==> config.mk <==
export PLATFORM = ihp-sg13g2
export DESIGN_NAME = uart_tx_fifo
export DESIGN_NICKNAME = d
export VERILOG_FILES = /design/src/rtl/uart_tx_fifo.sv
export SDC_FILE = /design/constraint.sdc
export NUM_CORES = 1
export LEC_CHECK = 0
export CAP_MARGIN = 20
export CORE_ASPECT_RATIO = 2
export CORE_UTILIZATION = 50
export DETAILED_ROUTE_END_ITERATION = 16
export DONT_BUFFER_PORTS = 1
export PLACE_DENSITY_LB_ADDON = 0.12
export SKIP_CTS_REPAIR_TIMING = 1
export SLEW_MARGIN = 10
export SYNTH_ARGS = -nofsm -noshare
export SYNTH_HDL_FRONTEND = slang
export SYNTH_SLANG_ARGS = --single-unit
==> constraint.sdc <==
create_clock -name clk -period 3.3 [get_ports clk]
set_input_delay 0 -clock clk [delete_from_list [all_inputs] [get_ports clk]]
set_output_delay 0 -clock clk [all_outputs]
set_load 0.02 [all_outputs]
==> src/rtl/uart_tx_fifo.sv <==
// UART transmitter with a circular transmit FIFO and valid/ready push handshake.
// Optional parity bit is compiled in with `define UART_TX_PARITY_EN.
module uart_tx_fifo #(
    parameter int unsigned CLK_HZ     = 50250000,
    parameter int unsigned BAUD       = 115200,
    parameter int unsigned DATA_BITS  = 8,
    parameter int unsigned STOP_BITS  = 1,
    parameter int unsigned FIFO_DEPTH = 16
`ifdef UART_TX_PARITY_EN
    ,
    parameter bit          PARITY_ODD = 1'b0
`endif
) (
    input  logic                            clk,
    input  logic                            rst_n,
    input  logic                            data_val_i,
    input  logic [DATA_BITS-1:0]            data_in,
    output logic                            data_rdy_o,
    output logic                            tx,
    output logic                            busy_o,
    output logic [$clog2(FIFO_DEPTH):0]     fifo_level_o
);

    localparam int unsigned BAUD_DIV = CLK_HZ / BAUD;
    localparam int unsigned AW       = $clog2(FIFO_DEPTH);
    localparam int unsigned LW       = AW + 1;

    localparam logic [15:0]   DivLast  = 16'(BAUD_DIV - 1);
    localparam logic [3:0]    DataLast = 4'(DATA_BITS - 1);
    localparam logic [3:0]    StopLast = 4'(STOP_BITS - 1);
    localparam logic [LW-1:0] LvlFull  = LW'(FIFO_DEPTH);

    typedef enum logic [2:0] {
        StIdle,
        StStart,
        StData,
        StStop
`ifdef UART_TX_PARITY_EN
        ,
        StParity
`endif
    } state_e;

    state_e                 state_q, state_d;
    logic [15:0]            baud_q, baud_d;
    logic [3:0]             bit_q, bit_d;
    logic [DATA_BITS-1:0]   shift_q, shift_d;
    logic                   tx_q, tx_d;
    logic [DATA_BITS-1:0]   mem_q [FIFO_DEPTH];
    logic [AW-1:0]          wr_ptr_q, rd_ptr_q;
    logic [LW-1:0]          level_q, level_d;
`ifdef UART_TX_PARITY_EN
    logic                   par_q, par_d;
`endif

    logic push, pop, empty, tick;

    assign empty        = (level_q == '0);
    assign tick         = (baud_q == DivLast);
    assign push         = data_val_i && data_rdy_o;
    assign data_rdy_o   = (level_q != LvlFull);
    assign tx           = tx_q;
    assign busy_o       = (state_q != StIdle) || !empty;
    assign fifo_level_o = level_q;

    always_comb begin
        state_d = state_q;
        baud_d  = baud_q;
        bit_d   = bit_q;
        shift_d = shift_q;
        tx_d    = tx_q;
        pop     = 1'b0;
`ifdef UART_TX_PARITY_EN
        par_d   = par_q;
`endif
        if (state_q != StIdle) begin
            baud_d = tick ? '0 : baud_q + 16'd1;
        end

        unique case (state_q)
            StIdle: begin
                tx_d   = 1'b1;
                baud_d = '0;
                if (!empty) begin
                    pop     = 1'b1;
                    tx_d    = 1'b0;
                    state_d = StStart;
                end
            end
            StStart: begin
                if (tick) begin
                    tx_d    = shift_q[0];
                    bit_d   = '0;
                    state_d = StData;
                end
            end
            StData: begin
                if (tick) begin
                    if (bit_q == DataLast) begin
`ifdef UART_TX_PARITY_EN
                        tx_d    = par_q;
                        state_d = StParity;
`else
                        tx_d    = 1'b1;
                        bit_d   = '0;
                        state_d = StStop;
`endif
                    end else begin
                        shift_d = shift_q >> 1;
                        tx_d    = shift_q[1];
                        bit_d   = bit_q + 4'd1;
                    end
                end
            end
`ifdef UART_TX_PARITY_EN
            StParity: begin
                if (tick) begin
                    tx_d    = 1'b1;
                    bit_d   = '0;
                    state_d = StStop;
                end
            end
`endif
            StStop: begin
                if (tick) begin
                    if (bit_q == StopLast) begin
                        // Chain straight into the next start bit when more data waits.
                        if (!empty) begin
                            pop     = 1'b1;
                            tx_d    = 1'b0;
                            state_d = StStart;
                        end else begin
                            state_d = StIdle;
                        end
                    end else begin
                        bit_d = bit_q + 4'd1;
                    end
                end
            end
            default: state_d = StIdle;
        endcase

        if (pop) begin
            shift_d = mem_q[rd_ptr_q];
`ifdef UART_TX_PARITY_EN
            par_d   = (^mem_q[rd_ptr_q]) ^ PARITY_ODD;
`endif
        end
    end

    always_comb begin
        level_d = level_q;
        if (push && !pop) begin
            level_d = level_q + LW'(1);
        end else if (pop && !push) begin
            level_d = level_q - LW'(1);
        end
    end

    always_ff @(posedge clk or negedge rst_n) begin
        if (!rst_n) begin
            state_q  <= StIdle;
            baud_q   <= '0;
            bit_q    <= '0;
            shift_q  <= '0;
            tx_q     <= 1'b1;
            wr_ptr_q <= '0;
            rd_ptr_q <= '0;
            level_q  <= '0;
`ifdef UART_TX_PARITY_EN
            par_q    <= 1'b0;
`endif
        end else begin
            state_q  <= state_d;
            baud_q   <= baud_d;
            bit_q    <= bit_d;
            shift_q  <= shift_d;
            tx_q     <= tx_d;
            level_q  <= level_d;
`ifdef UART_TX_PARITY_EN
            par_q    <= par_d;
`endif
            if (push) wr_ptr_q <= wr_ptr_q + AW'(1);
            if (pop)  rd_ptr_q <= rd_ptr_q + AW'(1);
        end
    end

    // Storage needs no reset; occupancy is tracked by the pointers and level.
    always_ff @(posedge clk) begin
        if (push) begin
            mem_q[wr_ptr_q] <= data_in;
        end
    end

endmodule

======== After elaboration in Yosys (flattened, before gate mapping) ========
Memory sizes are Yosys's and may differ from the RTL's.
Index checks and enable logic that the tools add are counted.
cells by class
  eq/ne operators ......................... 15
  reduce and logical (&&, ||, !) cells .... 21
  multiplexer cells ....................... 37
  $add $sub $neg .......................... 6
operators with widths
  operator                 count
  $mux W16                 3
  $mux W8                  4
  $mux W4                  5
  $mux W3                  6
  $ne A2 B2 Y1 const B     9
  $add A16 B1 Y16 const B  1
  $eq A16 B9 Y1 const B    1
  $mux W1                  13
  $add A4 B1 Y4 const B    3
  $pmux W3 S4              1
  $pmux W4 S3              1
  $reduce_and A6 Y1        2
  $mux W5                  2
  $reduce_bool A2 Y1       4
  $eq A3 B2 Y1 const B     2
  $reduce_bool A3 Y1       2
  $add A5 B1 Y5 const B    1
  $logic_not A5 Y1         1
  $ne A5 B5 Y1 const B     1
  $reduce_and A5 Y1        1
  $sub A5 B1 Y5 const B    1
  $eq A4 B3 Y1 const B     1
  $logic_not A4 Y1         1
  $pmux W1 S4              1
  8 further kinds          12
word-level totals
  RAM bits ................................ 128
  output and inout port bits .............. 8
  memories ................................ 1
  register bits after elaboration ......... 45
  bits of input ports ..................... 11
  logic and storage cells ................. 88
memories
  name   depth  bits a word  rd ports  clocked after Yosys merged registers in  wr ports  RTL line  text
  mem_q  16     8            1         0                                        1         49        logic [DATA_BITS-1:0] mem_q [FIFO_DEPTH];

======== Longest topological paths before layout ========
Gate-level depths: netlist of run 1.
  word-level depth ........................ 8
  mapped depth ............................ 10
  mapped depth without buffers ............ 6

======== Worst setup path after synthesis of run 1 ========
Ideal clock, no wire load.
  path type ............................... reg2reg
  start ................................... register level_q[0] (netlist: fifo_level_o[0])
  end ..................................... register shift_q[3]
  setup slack ............................. 1,874 ps
  cell stages (with the launch flop) ...... 10
  arrival ................................. 1,304 ps
  setup time .............................. 122 ps
  clock period less this slack ............ 1,426 ps
  required time ........................... 3,178 ps
  buffers on the path ..................... 4
  path through ............................ dfrbpq_1 > buf_4 > nor4_2 > nand2b_1 > buf_8 > and2_1 > buf_2 > a21oi_1 > buf_2 > mux2_1
on the way
  longest elaborated chain between the ends .. 7
  elaborated cells between the ends (all ways) .. 10
  classes of those cells .................. 1 x eq/ne; 5 x mux; 4 x reduce/logical
RTL lines
  what                                                                 RTL line  text
  from (decl)                                                          51        logic [LW-1:0] level_q, level_d;
  from (signal assigned)                                               179       level_q <= level_d;
  $logic_not A5 Y1 *                                                   58        assign empty = (level_q == '0);
  $mux W1 *                                                            84, 128
  $mux W1                                                              126       if (bit_q == StopLast) begin
  $mux W1                                                              125       if (tick) begin
  $pmux W1 S2 *                                                        80        unique case (state_q)
  $ne A2 B2 Y1 (no source line) or $reduce_bool A2 Y1 (tied branches)  n/a
  $reduce_and A3 Y1 (no source line)                                   n/a
  to (signal assigned)                                                 177       shift_q <= shift_d;
  to (decl)                                                            47        logic [DATA_BITS-1:0] shift_q, shift_d;
Mark *: on every way between the ends. The rest lies on a longest branch, timed or not.
A chain may end at the register's enable or synchronous reset.

======== Final worst setup path of run 1 ========
  start ................................... register level_q[0] (netlist: fifo_level_o[0])
  end ..................................... memory mem_q[13][3]
on the way
  longest elaborated chain between the ends .. 4
RTL lines
  what                           RTL line  text
  $ne A5 B5 Y1                   61        assign data_rdy_o = (level_q != LvlFull);
  $logic_and A1 B1 Y1            60        assign push = data_val_i && data_rdy_o;
  $mux W1                        190       if (push) begin
  $mux W1 (implied by the code)  191       mem_q[wr_ptr_q] <= data_in;
  to (decl)                      49
Every way passes these cells.

==> results.env, run 1 <==
CRIT_REQUIRED_NS=3.54
SYNTH_CELL_TYPES=34
DRT_FIRST_ITER_VIOLATIONS=272
CRIT_ARRIVAL_NS=2.36
CLOCK_TREE.ROOT_CELL='sg13g2_buf_8'
DIE_HEIGHT_MICRONS=282
GRT_START_MAX_NET_PINS=45
SETUP_SLACK_NS=1.19
OUTCOME='complete, but fails checks'
SYNTH_FLOP_CELL='sg13g2_dfrbpq_1'
SYNTHESIS.INSTANCES=651
HP_CLASS='in -> reg'
INSERTION_DELAY_NS=0.37
ROUTED_VIA_DENSITY=6.56
POWER.DENSITY_nW_PER_UM2=449
SETUP.WORST_PATH.CLASS='reg -> reg'
RSZ0062_AT_GRT='false'
FANOUT_VIOLATIONS=10
LEAKAGE_nW=925
WORST_IR_DROP_VDD_mV=7.15
FINALSETUPTNS_NS=0
GLOBALROUTEMETAL3UTIL_PCT=10.1
NNETSFINAL=802
CTS-HTREE-LEVELS=5
LAYOUT_WORST_PATH_CYCLE_SHARE_PCT=64.0
TIMING_WORST_SLEW_PIN_VALUE_NS=0.950
DIEAREA_SQ_UM=44800
ANTENNADIODECOUNT=0
CTS_BUFFERS=49
PORT-BUFFER-COUNT=0
AREA.GROWTH.SYNTH_TO_FINAL_PCT=13.5
DP_HPWL_MICRONS=18600
YOSYS_WARNINGS=1
DETAIL_ROUTE.WIRELENGTH_MICRONS=25700
GRT_USAGE_PCT=7.87
DRC=0
CRITICAL_PATH_PEAK_FANOUT=8
GR-USAGE-METAL2_PCT=22.9
VIOLATIONS='max-fanout violations'
DESIGN.PORTCOUNT=19
DRV_SLEW=0
VIA_COUNT=5252
SYNTH_SEQUENTIAL_AREA_RATIO_PCT=55.1
DR.PASS1.ITERS=4
SETUP_VIOL=0
NUM_ROWS=65
NWELLTAPS=0
FINALCLOCKSKEW_NS=0.0103
GRT_ANTENNA_BEFORE_REPAIR=0
NUMBER_OF_FLIP_FLOPS_AND_LATCHES_IN_THE_SYNTHESIZED_NETLIST=172
PERIOD_MINUS_SLACK_NS=2.11
FINAL_ANTENNA_NET_COUNT=0
WORSTSETUPENDPOINTTYPE='flip-flop'
SYN_AREA_SQ_UM=15300
CTS_TREE='built'
FMAX_MHz=473
WORST_SLEW_MARGIN_REL_PCT=62.1
CTS_NUM_SINKS=172
ROUTABILITYCONGESTION=0.459
PRE_CTS_WS_NS=1.12
OVERFLOW=0
DR_WL_METAL3_MICRONS=9340
VIA_COUNT_OF_THE_FIRST_GLOBAL_ROUTING_PASS=5419
GRT_UTIL_METAL4_PCT=0.0501
DIE_WIDTH_MICRONS=159
LARGEST_BUFFER_COUNT_ON_ANY_CLOCK_PATH=3
DETAIL_ROUTE.WL_PER_CELL_MICRONS=32.0
SHARE_OF_POST_ROUTE_CELLS_WITH_DRIVE_STRENGTH_ABOVE_1_PCT=7.24
MAX_CAP_VIOL_COUNT=0
DETAILROUTE.WIRELENGTH.METAL4_MICRONS=484
PLACEABLECOREAREA_SQ_UM=30300
CRIT_PATH_START_KIND='flip-flop'
ROUTEDLENGTHMETAL2_MICRONS=15800
CTS.REPORTEDPATHS.CLKPINSLEW_NS=0.03
FINALHOLDVIOLCOUNT=0
GRT_PASS1_WL_MICRONS=39600
SYNTHESIS.AREA_PER_INSTANCE_SQ_UM=23.5
GRT-BUSIEST-LAYER='Metal2'
START_UTIL_PCT=50.4
==> per-stage QoR <==
step           utilization, %  power, mW  cells  hold slack, ns  cell area, sq um
5_1_grt                  57.3       8.08    801          0.0101             17400
4_1_cts                  56.6       7.80    790          -0.288             17100
3_3_place_gp             51.4       5.59    729           0.122             15600
6_report                 57.3       7.79    801          0.0262             17400
3_5_place_dp             51.4       5.65    729           0.123             15600
2_1_floorplan               -       5.36    778          0.0970             16200
==> final cells by class <==
type	instances	area [sq um]
Tie cell	128	929
Fill cell	1543	13000
Inverter	16	87.1
Multi-Input combinational cell	394	5990
Clock inverter	12	65.3
Clock buffer	49	1500
Sequential cell	172	8430
Timing Repair Buffer	30	348
==> layout by cell type, fill, tap and decap left out, types with 2 or more instances in the layout <==
| cell | n |
|---|---|
| sg13g2_nor4_2 | 3 |
| sg13g2_a21oi_1 | 8 |
| sg13g2_or4_1 | 2 |
| sg13g2_and3_1 | 2 |
| sg13g2_nand4_1 | 9 |
| sg13g2_buf_16 | 17 |
| sg13g2_nand2_1 | 29 |
| sg13g2_buf_8 | 33 |
| sg13g2_and2_1 | 11 |
| sg13g2_mux2_2 | 3 |
| sg13g2_dfrbpq_1 | 172 |
| sg13g2_or2_1 | 4 |
| sg13g2_o21ai_1 | 24 |
| sg13g2_nand2b_1 | 10 |
| sg13g2_xnor2_1 | 16 |
| sg13g2_or3_1 | 2 |
| sg13g2_mux4_1 | 32 |
| sg13g2_buf_1 | 18 |
| sg13g2_nor3_1 | 20 |
| sg13g2_mux2_1 | 141 |
| sg13g2_a21o_1 | 5 |
| sg13g2_dlygate4sd3_1 | 10 |
| sg13g2_a22oi_1 | 6 |
| sg13g2_inv_1 | 28 |
| sg13g2_nor4_1 | 5 |
| sg13g2_nor2b_1 | 3 |
| sg13g2_xor2_1 | 11 |
| sg13g2_nand3_1 | 12 |
| sg13g2_nor2_1 | 31 |
| sg13g2_tiehi | 128 |
| sg13g2_a221oi_1 | 3 |
==> critical path: stages, from the launching register on <==
cell             delay (ns)
sg13g2_dfrbpq_1        0.33
sg13g2_nor4_2          0.14
sg13g2_a21oi_1         0.27
sg13g2_nand2_1         0.17
sg13g2_nor3_1          0.76
sg13g2_mux2_1          0.31
==> kinds of logic after synthesis <==
logic type	count (synthesis)	share of synthesized area (%)
muxes	176	25.1
DFF	172	55.1
and+or+nand+nor	145	8.52
buffers and inverters	84	5.64
AOI/OAI and AO/OA	46	3.02
xor gates and xnor gates	27	2.56
other	1	0.0475
==> report_power, final <==
group	switching, mW	internal, mW
clock network	0.688	1.45
logic	0.495	0.807
registers	0.360	3.99
==> routing by layer <==
layer | up-vias | share of wire [%]
Metal3 | 83 | 36
Metal2 | 2523 | 62
Metal5 | - | 0
Metal4 | 0 | 1.9
Metal1 | 2646 | -
==> path summary, 6_finish.rpt <==
check / from / cells past startpoint / end / slack, ns
worst max-delay path: fifo_level_o[0]$_DFFE_PN0P_ / 5 / mem_q[13][3]$_DFFE_PP_ / 1.19
worst min-delay path: data_val_i / 4 / fifo_level_o[1]$_DFFE_PN0P_ / 0.03
worst max register to register: fifo_level_o[0]$_DFFE_PN0P_ / 5 / mem_q[13][3]$_DFFE_PP_ / 1.19
worst min register to register: shift_q[0]$_DFFE_PN0P_ / 2 / shift_q[0]$_DFFE_PN0P_ / 0.29
max in group asynchronous: rst_n / 2 / baud_q[14]$_DFF_PN0_ / 2.96
min in group asynchronous: rst_n / 2 / fifo_level_o[2]$_DFFE_PN0P_ / 0.28
==> state kept, by name (all words and copies together), names as in the netlist <==
name and count:
mem_q 128, baud_q 16, shift_q 8, fifo_level_o 5
bit_q 4, rd_ptr_q 4, wr_ptr_q 4, state_q 2
tx 1
==> cell usage after synthesis (3+ instances only) <==
master | number | share of area [%]
sg13g2_buf_8 | 9 | 1.4
sg13g2_and2_1 | 11 | 0.65
sg13g2_nand2_1 | 29 | 1.4
sg13g2_a21oi_1 | 8 | 0.47
sg13g2_nand3_1 | 12 | 0.71
sg13g2_nor4_2 | 3 | 0.43
sg13g2_a221oi_1 | 3 | 0.28
sg13g2_buf_4 | 4 | 0.38
sg13g2_mux2_1 | 141 | 17
sg13g2_nor2_1 | 31 | 1.5
sg13g2_mux4_1 | 32 | 8.0
sg13g2_buf_2 | 16 | 0.95
sg13g2_dfrbpq_1 | 172 | 55
sg13g2_nor3_1 | 20 | 1.2
sg13g2_nor4_1 | 5 | 0.36
sg13g2_nor2b_1 | 3 | 0.18
sg13g2_xor2_1 | 11 | 1.0
sg13g2_or2_1 | 4 | 0.24
sg13g2_xnor2_1 | 16 | 1.5
sg13g2_mux2_2 | 3 | 0.39
sg13g2_o21ai_1 | 24 | 1.4
sg13g2_a21o_1 | 5 | 0.42
sg13g2_buf_1 | 37 | 1.8
sg13g2_a22oi_1 | 6 | 0.43
sg13g2_nand4_1 | 9 | 0.64
sg13g2_nand2b_1 | 10 | 0.59
sg13g2_inv_1 | 16 | 0.57
(Power assumes the default switching activity.)
==> run 2: changes to the inputs <==
==> constraint.sdc (replaced) <==
create_clock -name clk -period 2 [get_ports clk]
set_input_delay 0 -clock clk [delete_from_list [all_inputs] [get_ports clk]]
set_output_delay 0 -clock clk [all_outputs]
set_load 0.02 [all_outputs]
==> results.env, run 2 (synthesis results as in run 1) <==
CTS_TREE='built'
CRIT_REQUIRED_NS=2.25  # -1.29 ns
CTS.REPORTEDPATHS.CLKPINSLEW_NS=0.03  # about the same
LARGEST_REG_BY_FF_COUNT='mem_q'
VIA_COUNT=5271  # +0.36%
OUTCOME='complete, but fails checks'
CTS_BUFFERS=49  # unchanged
FINALSETUPTNS_NS=0  # unchanged
DETAIL_ROUTE.WIRELENGTH_MICRONS=26400  # +2.8%
FANOUT_VIOLATIONS=10  # unchanged
NWELLTAPS=0  # unchanged
TIMING_WORST_SLEW_PIN_VALUE_NS=1.21  # +0.262 ns
NUM_ROWS=65  # unchanged
DIEAREA_SQ_UM=44800  # unchanged
NNETSFINAL=820  # +2.2%
PLACEABLECOREAREA_SQ_UM=30300  # unchanged
MAX_CAP_VIOL_COUNT=0  # unchanged
CRIT_ARRIVAL_NS=2.07  # -0.29 ns
WORST-PATH-BUF-INV=0  # unchanged
WORST_IR_DROP_VDD_mV=8.72  # +22%
FINISH.INSTANCE_AREA_SQ_UM=17500  # +0.84%
DIE_HEIGHT_MICRONS=282  # unchanged
REG.LARGEST.LIST='mem_q (128), baud_q (16), shift_q (8)'
DIE_WIDTH_MICRONS=159  # unchanged
CRITICAL_PATH.TOP_DELAY_FAMILY='simple AND/OR/NAND/NOR gates'
VIA_COUNT_OF_THE_FIRST_GLOBAL_ROUTING_PASS=5513  # +1.7%
R2R_SLACK_NS=0.18  # -1.01 ns
PORT-BUFFER-COUNT=0  # unchanged
HP_CLASS='in -> reg'
FMAX_MHz=549  # +16%
START_UTIL_PCT=50.4  # unchanged
GRT_ANTENNA_BEFORE_REPAIR=0  # unchanged
GRT_START_MAX_NET_PINS=45  # unchanged
CRIT_PATH_START_KIND='flip-flop'
SLOWEST_STAGE='sg13g2_nor4_1'
POWER.DENSITY_nW_PER_UM2=739  # +65%
PLACEDINSTANCEAREA_SQ_UM=15700  # +0.93%
FINAL_ANTENNA_NET_COUNT=0  # unchanged
LAYOUT_COMMONEST_CELL='sg13g2_dfrbpq_1'
LEAKAGE_nW=918  # -0.76%
DRT_FIRST_ITER_VIOLATIONS=241  # -11%
ANTENNADIODECOUNT=0  # unchanged
INSERTION_DELAY_NS=0.37  # about the same
CRIT_PATH_MAX_INCR_DELAY_NS=0.96  # +0.20 ns
CLOCK_TREE.ROOT_CELL='sg13g2_buf_8'
LARGEST_REGISTER_FFS=128  # unchanged
CRITPATHMOSTFREQUENTCELL='sg13g2_nand2_1'
DP_HPWL_MICRONS=19000  # +2.0%
ROUTABILITYCONGESTION=0.455  # -0.76%
OVERFLOW=0  # unchanged
LAYOUT_WORST_PATH_CYCLE_SHARE_PCT=91.1  # +27 points
FINALCLOCKSKEW_NS=0.00971  # -0.000560 ns
PERIOD_MINUS_SLACK_NS=1.82  # -0.290 ns
DETAIL_ROUTE.WL_PER_CELL_MICRONS=32.2  # +0.52%
VIOLATIONS='max-fanout violations'
RSZ0062_AT_GRT='false'
SETUP.WORST_PATH.CLASS='reg -> reg'
FINALHOLDVIOLCOUNT=0  # unchanged
DESIGN.PORTCOUNT=19  # unchanged
GRT_PASS1_WL_MICRONS=40700  # +2.7%
LAYOUT.CELLS.MOST_COMMON_LIST='172 x sg13g2_dfrbpq_1, 141 x sg13g2_mux2_1, 128 x sg13g2_tiehi'
WORST_SLEW_MARGIN_REL_PCT=51.7  # -10 points
CRITICAL_PATH_PEAK_FANOUT=8  # unchanged
GRT_USAGE_PCT=8.09  # +0.22 points
LARGEST_BUFFER_COUNT_ON_ANY_CLOCK_PATH=3  # unchanged
DRV_SLEW=0  # unchanged
CTS_NUM_SINKS=172  # unchanged
AREA.GROWTH.SYNTH_TO_FINAL_PCT=14.5
DRC=0  # unchanged
DR.PASS1.ITERS=5  # +1
CRIT_PATH_CELL_TRACE='nor4_2, nand2_1, nand2_1, nor4_1, mux2_1'
CTS-HTREE-LEVELS=5  # unchanged
WORSTSETUPENDPOINTTYPE='flip-flop'
ROUTED_VIA_DENSITY=6.44  # -1.8%
SHARE_OF_POST_ROUTE_CELLS_WITH_DRIVE_STRENGTH_ABOVE_1_PCT=7.69  # +0.45 points
SETUP_VIOL=0  # unchanged
## run 2: routing by layer
layer	vias up	track usage, %	routed length, microns
Metal5	-	0	0
Metal4	0	0.0601	792
Metal3	93	10.3	9630
Metal2	2496	23.6	16000
Metal1	2682	-	-
## run 2: cell type report
type	instances	area [sq um]
fill	1526	12800
sequential	172	8430
multi-input combinational	394	5990
clock buffer	49	1500
tie	128	929
timing repair buffer	48	494
inverter	16	87.1
clock inverter	12	65.3
## run 2: path summary, 6_finish.rpt
check | startpoint | end | cells after the start
max | fifo_level_o[1]$_DFFE_PN0P_ | mem_q[12][0]$_DFFE_PP_ | 5
min | data_val_i | mem_q[12][3]$_DFFE_PP_ | 3
max reg2reg | fifo_level_o[1]$_DFFE_PN0P_ | mem_q[12][0]$_DFFE_PP_ | 5
min reg2reg | shift_q[0]$_DFFE_PN0P_ | shift_q[0]$_DFFE_PN0P_ | 2
max in group asynchronous | rst_n | baud_q[12]$_DFF_PN0_ | 2
min in group asynchronous | rst_n | fifo_level_o[1]$_DFFE_PN0P_ | 2
## run 2: worst min-delay path, delay by kind of cell
family           cells  cell delay [ns]
multiplexers         1             0.17
AND/OR/NAND/NOR      2             0.26
## run 2: where the power goes
part	switching (mW)	total [mW]	internal, mW
registers	0.536	7.13	6.59
logic	0.913	2.27	1.35
clock network	1.15	3.54	2.39
## run 2: stage by stage
stage	power [mW]	util (%)	setup WS, ns	hold WS, ns	cells
after CTS	12.9	57.0	0.158	-0.291	808
after detailed placement	9.37	51.9	0.192	0.127	747
after global placement	9.26	51.9	0.254	0.132	747
after global routing	13.4	57.7	0.0822	0.0776	819
after floorplan	8.84	-	0.574	0.0970	778
final	12.9	57.7	0.177	0.102	819
==> run 3: changes to the inputs <==
--- a/config.mk
+++ b/config.mk
@@ -5,6 +5,7 @@
 export SDC_FILE = /design/constraint.sdc
 export NUM_CORES = 1
 export LEC_CHECK = 0
+export ABC_AREA = 1
 export CAP_MARGIN = 20
 export CORE_ASPECT_RATIO = 2
 export CORE_UTILIZATION = 50
==> results.env, run 3 <==
GRT_START_MAX_NET_PINS=45  # unchanged
ANTENNADIODECOUNT=0  # unchanged
POWER.DENSITY_nW_PER_UM2=676  # -8.6%
SYNTH_FLOP_CELL='sg13g2_dfrbpq_1'
DIE_WIDTH_MICRONS=157  # -1.1%
WORST_IR_DROP_VDD_mV=6.78  # -22%
GRT_PASS1_WL_MICRONS=45100  # +11%
DP_HPWL_MICRONS=22300  # +18%
NUM_ROWS=64  # -1.5%
FINALCLOCKSKEW_NS=0.00644  # -0.00327 ns
MULTIINPUTGATEAREA_SQ_UM=5620  # -6.2%
FINISH.INSTANCE_AREA_SQ_UM=17800  # +1.5%
CRIT_PATH_CELL_TRACE='nor2_1, and2_1, nand2_1, and2_1, inv_2, nor2_2, nand2_1, inv_2, nand2_2, buf_1, o21ai_1'
ROUTABILITYCONGESTION=0.452  # -0.59%
CRIT_PATH_START_KIND='flip-flop'
SYNTH_SEQUENTIAL_AREA_RATIO_PCT=56.7  # +1.6 points
DETAIL_ROUTE.WIRELENGTH_MICRONS=29500  # +12%
WORST_SLEW_MARGIN_REL_PCT=86.0  # +34 points
SYNTH_CELL_TYPES=29  # -15%
GRT_ANTENNA_BEFORE_REPAIR=0  # unchanged
HOLD_PATH_DEPTH=3  # unchanged
FINAL_ANTENNA_NET_COUNT=0  # unchanged
VIA_COUNT_OF_THE_FIRST_GLOBAL_ROUTING_PASS=6629  # +20%
DESIGN.PORTCOUNT=19  # unchanged
CTS_BUFFERS=49  # unchanged
INSERTION_DELAY_NS=0.37  # about the same
LARGEST_REG_BY_FF_COUNT='mem_q'
CRIT_PATH_MAX_INCR_DELAY_NS=0.26  # -0.70 ns
OVERFLOW=0  # unchanged
PERIOD_MINUS_SLACK_NS=1.70  # -0.122 ns
AREA.GROWTH.SYNTH_TO_FINAL_PCT=19.6
ROUTED_VIA_DENSITY=5.93  # -7.8%
RSZ0062_AT_GRT='false'
DR.PASS1.ITERS=4  # -1
DETAILROUTE.WIRELENGTH.METAL4_MICRONS=1510  # +91%
WORSTREGTOREGCELLS=11  # +6
SYN_AREA_SQ_UM=14900  # -2.8%
DRV_SLEW=0  # unchanged
DRT_FIRST_ITER_VIOLATIONS=466  # +93%
SETUP.WORST_PATH.CLASS='reg -> reg'
LAYOUT_COMMONEST_CELL='sg13g2_nand2_1'
CLOCK_TREE.ROOT_CELL='sg13g2_buf_8'
TIMING_WORST_SLEW_PIN_VALUE_NS=0.350  # -0.862 ns
CRIT_ARRIVAL_NS=1.94  # -0.13 ns
CRIT_REQUIRED_NS=2.24  # about the same
POST-SYNTH-TOP-AREA-CELL='sg13g2_dfrbpq_1'
PLACEABLECOREAREA_SQ_UM=29400  # -3.1%
MAX_CAP_VIOL_COUNT=0  # unchanged
CTS_TREE='built'
FINAL-SEQ-AREA_SQ_UM=8430  # unchanged
YOSYS_WARNINGS=1  # unchanged
SHARE_OF_POST_ROUTE_CELLS_WITH_DRIVE_STRENGTH_ABOVE_1_PCT=7.53  # -0.16 points
CTS-HTREE-LEVELS=5  # unchanged
FINALSETUPTNS_NS=0  # unchanged
VIOLATIONS='max-fanout violations'
GRT_USAGE_PCT=9.32  # +1.2 points
ROUTEDLENGTHMETAL2_MICRONS=17400  # +8.8%
PORT-BUFFER-COUNT=0  # unchanged
PLACEDINSTANCEAREA_SQ_UM=16000  # +1.7%
DIEAREA_SQ_UM=43700  # -2.4%
FANOUT_VIOLATIONS=2  # -8
START_UTIL_PCT=50.6  # +0.12 points
DRC=0  # unchanged
SETUP_VIOL=0  # unchanged
YOSYS.AREA.TOP_TYPE_SHARE_PCT=56.7  # +1.6 points
WORSTSETUPENDPOINTTYPE='flip-flop'
NUMBER_OF_FLIP_FLOPS_AND_LATCHES_IN_THE_SYNTHESIZED_NETLIST=172  # unchanged
NWELLTAPS=0  # unchanged
CRITICAL_PATH_PEAK_FANOUT=8  # unchanged
HP_CLASS='in -> reg'
DR_WL_METAL3_MICRONS=10600  # +11%
OUTCOME='complete, but fails checks'
N_FILL_CELL=1588  # +4.1%
CTS.REPORTEDPATHS.CLKPINSLEW_NS=0.03  # about the same
SYNTHESIS.INSTANCES=937  # +44%
FMAX_MHz=588  # +7.2%
SYNTH.AREA.TOP_CELLS='sg13g2_dfrbpq_1 57%, sg13g2_o21ai_1 9.2%, sg13g2_nand2_1 9.0%, sg13g2_nand3_1 4.2%, sg13g2_a21oi_1 2.9%'
LEAKAGE_nW=820  # -11%
CTS_NUM_SINKS=172  # unchanged
SYNTHESIS.AREA_PER_INSTANCE_SQ_UM=15.9  # -32%
DETAIL_ROUTE.WL_PER_CELL_MICRONS=25.3  # -22%
SLOWEST_STAGE='sg13g2_dfrbpq_1'
FINALHOLDVIOLCOUNT=0  # unchanged
LARGEST_BUFFER_COUNT_ON_ANY_CLOCK_PATH=3  # unchanged
POST-SYNTH-TOP-COUNT-CELL='sg13g2_nand2_1'
LAYOUT_WORST_PATH_CYCLE_SHARE_PCT=85.0  # -6.1 points
DIE_HEIGHT_MICRONS=279  # -1.3%
SYNTH_TOP_CELLS_BY_COUNT='184 x sg13g2_nand2_1, 172 x sg13g2_dfrbpq_1, 150 x sg13g2_o21ai_1, 68 x sg13g2_nand3_1, 67 x sg13g2_inv_1'
VIA_COUNT=6930  # +31%
REG.LARGEST.LIST='mem_q (128), baud_q (16), shift_q (8)'
LARGEST_REGISTER_FFS=128  # unchanged
NNETSFINAL=1169  # +43%
LAYOUT.CELLS.MOST_COMMON_LIST='184 x sg13g2_nand2_1, 172 x sg13g2_dfrbpq_1, 150 x sg13g2_o21ai_1'
run 3: cell count changes in the layout (fill, tap and decap cells not counted), moves of 17 or more:
cell and change:
sg13g2_a21oi_1 +39, sg13g2_nand2b_1 +37, sg13g2_buf_1 +43, sg13g2_nor2_1 +26, sg13g2_nand3_1 +56, sg13g2_inv_1 +51, sg13g2_nand2_1 +155, sg13g2_mux2_1 -140
sg13g2_mux4_1 -32, sg13g2_o21ai_1 +126, sg13g2_nand2_2 +17
run 3: layout make-up:
| type | count | share of cell area, % |
|---|---|---|
| flip-flops and latches | 172 | 47.4 |
| multi-input cells | 645 | 31.7 |
| clock buffers | 49 | 8.47 |
| tie cells | 128 | 5.23 |
| repair buffers | 92 | 4.67 |
| inverters | 70 | 2.18 |
| clock inverters | 12 | 0.368 |
run 3: kinds of logic after synthesis:
family | Yosys count | share of synthesized area [%]
buffers and inverters | 119 | 5.37
and+or+nand+nor | 414 | 23.0
other | 1 | 0.0489
muxes | 1 | 0.122
DFF | 172 | 56.7
xor gates and xnor gates | 9 | 0.879
AOI/OAI and AO/OA | 221 | 13.9
run 3: worst paths after layout:
path / start / to / slack, ns
setup / recovery: fifo_level_o[3]$_DFFE_PN0P_ / mem_q[3][6]$_DFFE_PP_ / 0.30
hold / removal: data_in[5] / mem_q[13][5]$_DFFE_PP_ / 0.14
setup reg to reg: fifo_level_o[3]$_DFFE_PN0P_ / mem_q[3][6]$_DFFE_PP_ / 0.30
hold reg to reg: baud_q[0]$_DFF_PN0_ / baud_q[0]$_DFF_PN0_ / 0.28
max in group asynchronous: rst_n / fifo_level_o[4]$_DFFE_PN0P_ / 1.67
min in group asynchronous: rst_n / baud_q[10]$_DFF_PN0_ / 0.29
run 3: critical path: cells and delay by family (launching register included):
family | cells | cell delay [ns]
AOI/OAI and AO/OA | 1 | 0.11
DFF | 1 | 0.26
and+or+nand+nor | 7 | 0.83
buffers and inverters | 3 | 0.35
run 3: per-layer routing:
layer | share of wire [%] | up-vias | track usage [%]
Metal1 | - | 3573 | -
Metal2 | 59 | 3178 | 26.6
Metal3 | 36 | 177 | 11.8
Metal4 | 5.1 | 2 | 0.274
Metal5 | 0.010 | - | 0
run 3: metrics by stage:
step	cells	setup slack, ns	power (mW)	hold slack [ns]	utilization, %
5_1_grt	1168	0.0933	12.5	0.123	60.5
6_report	1168	0.300	12.0	0.136	60.5
3_3_place_gp	1096	0.319	8.41	0.101	54.4
2_1_floorplan	1064	0.544	8.01	0.0970	-
3_5_place_dp	1096	0.283	8.47	0.106	54.4
4_1_cts	1157	0.258	12.0	-0.292	59.8
run 3: power by group:
part / internal (mW) / switching [mW] / total [mW]
sequential: 6.42 / 0.445 / 6.86
combinational: 0.695 / 0.919 / 1.61
clock: 2.39 / 1.14 / 3.53
total: 9.51 / 2.50 / 12.0
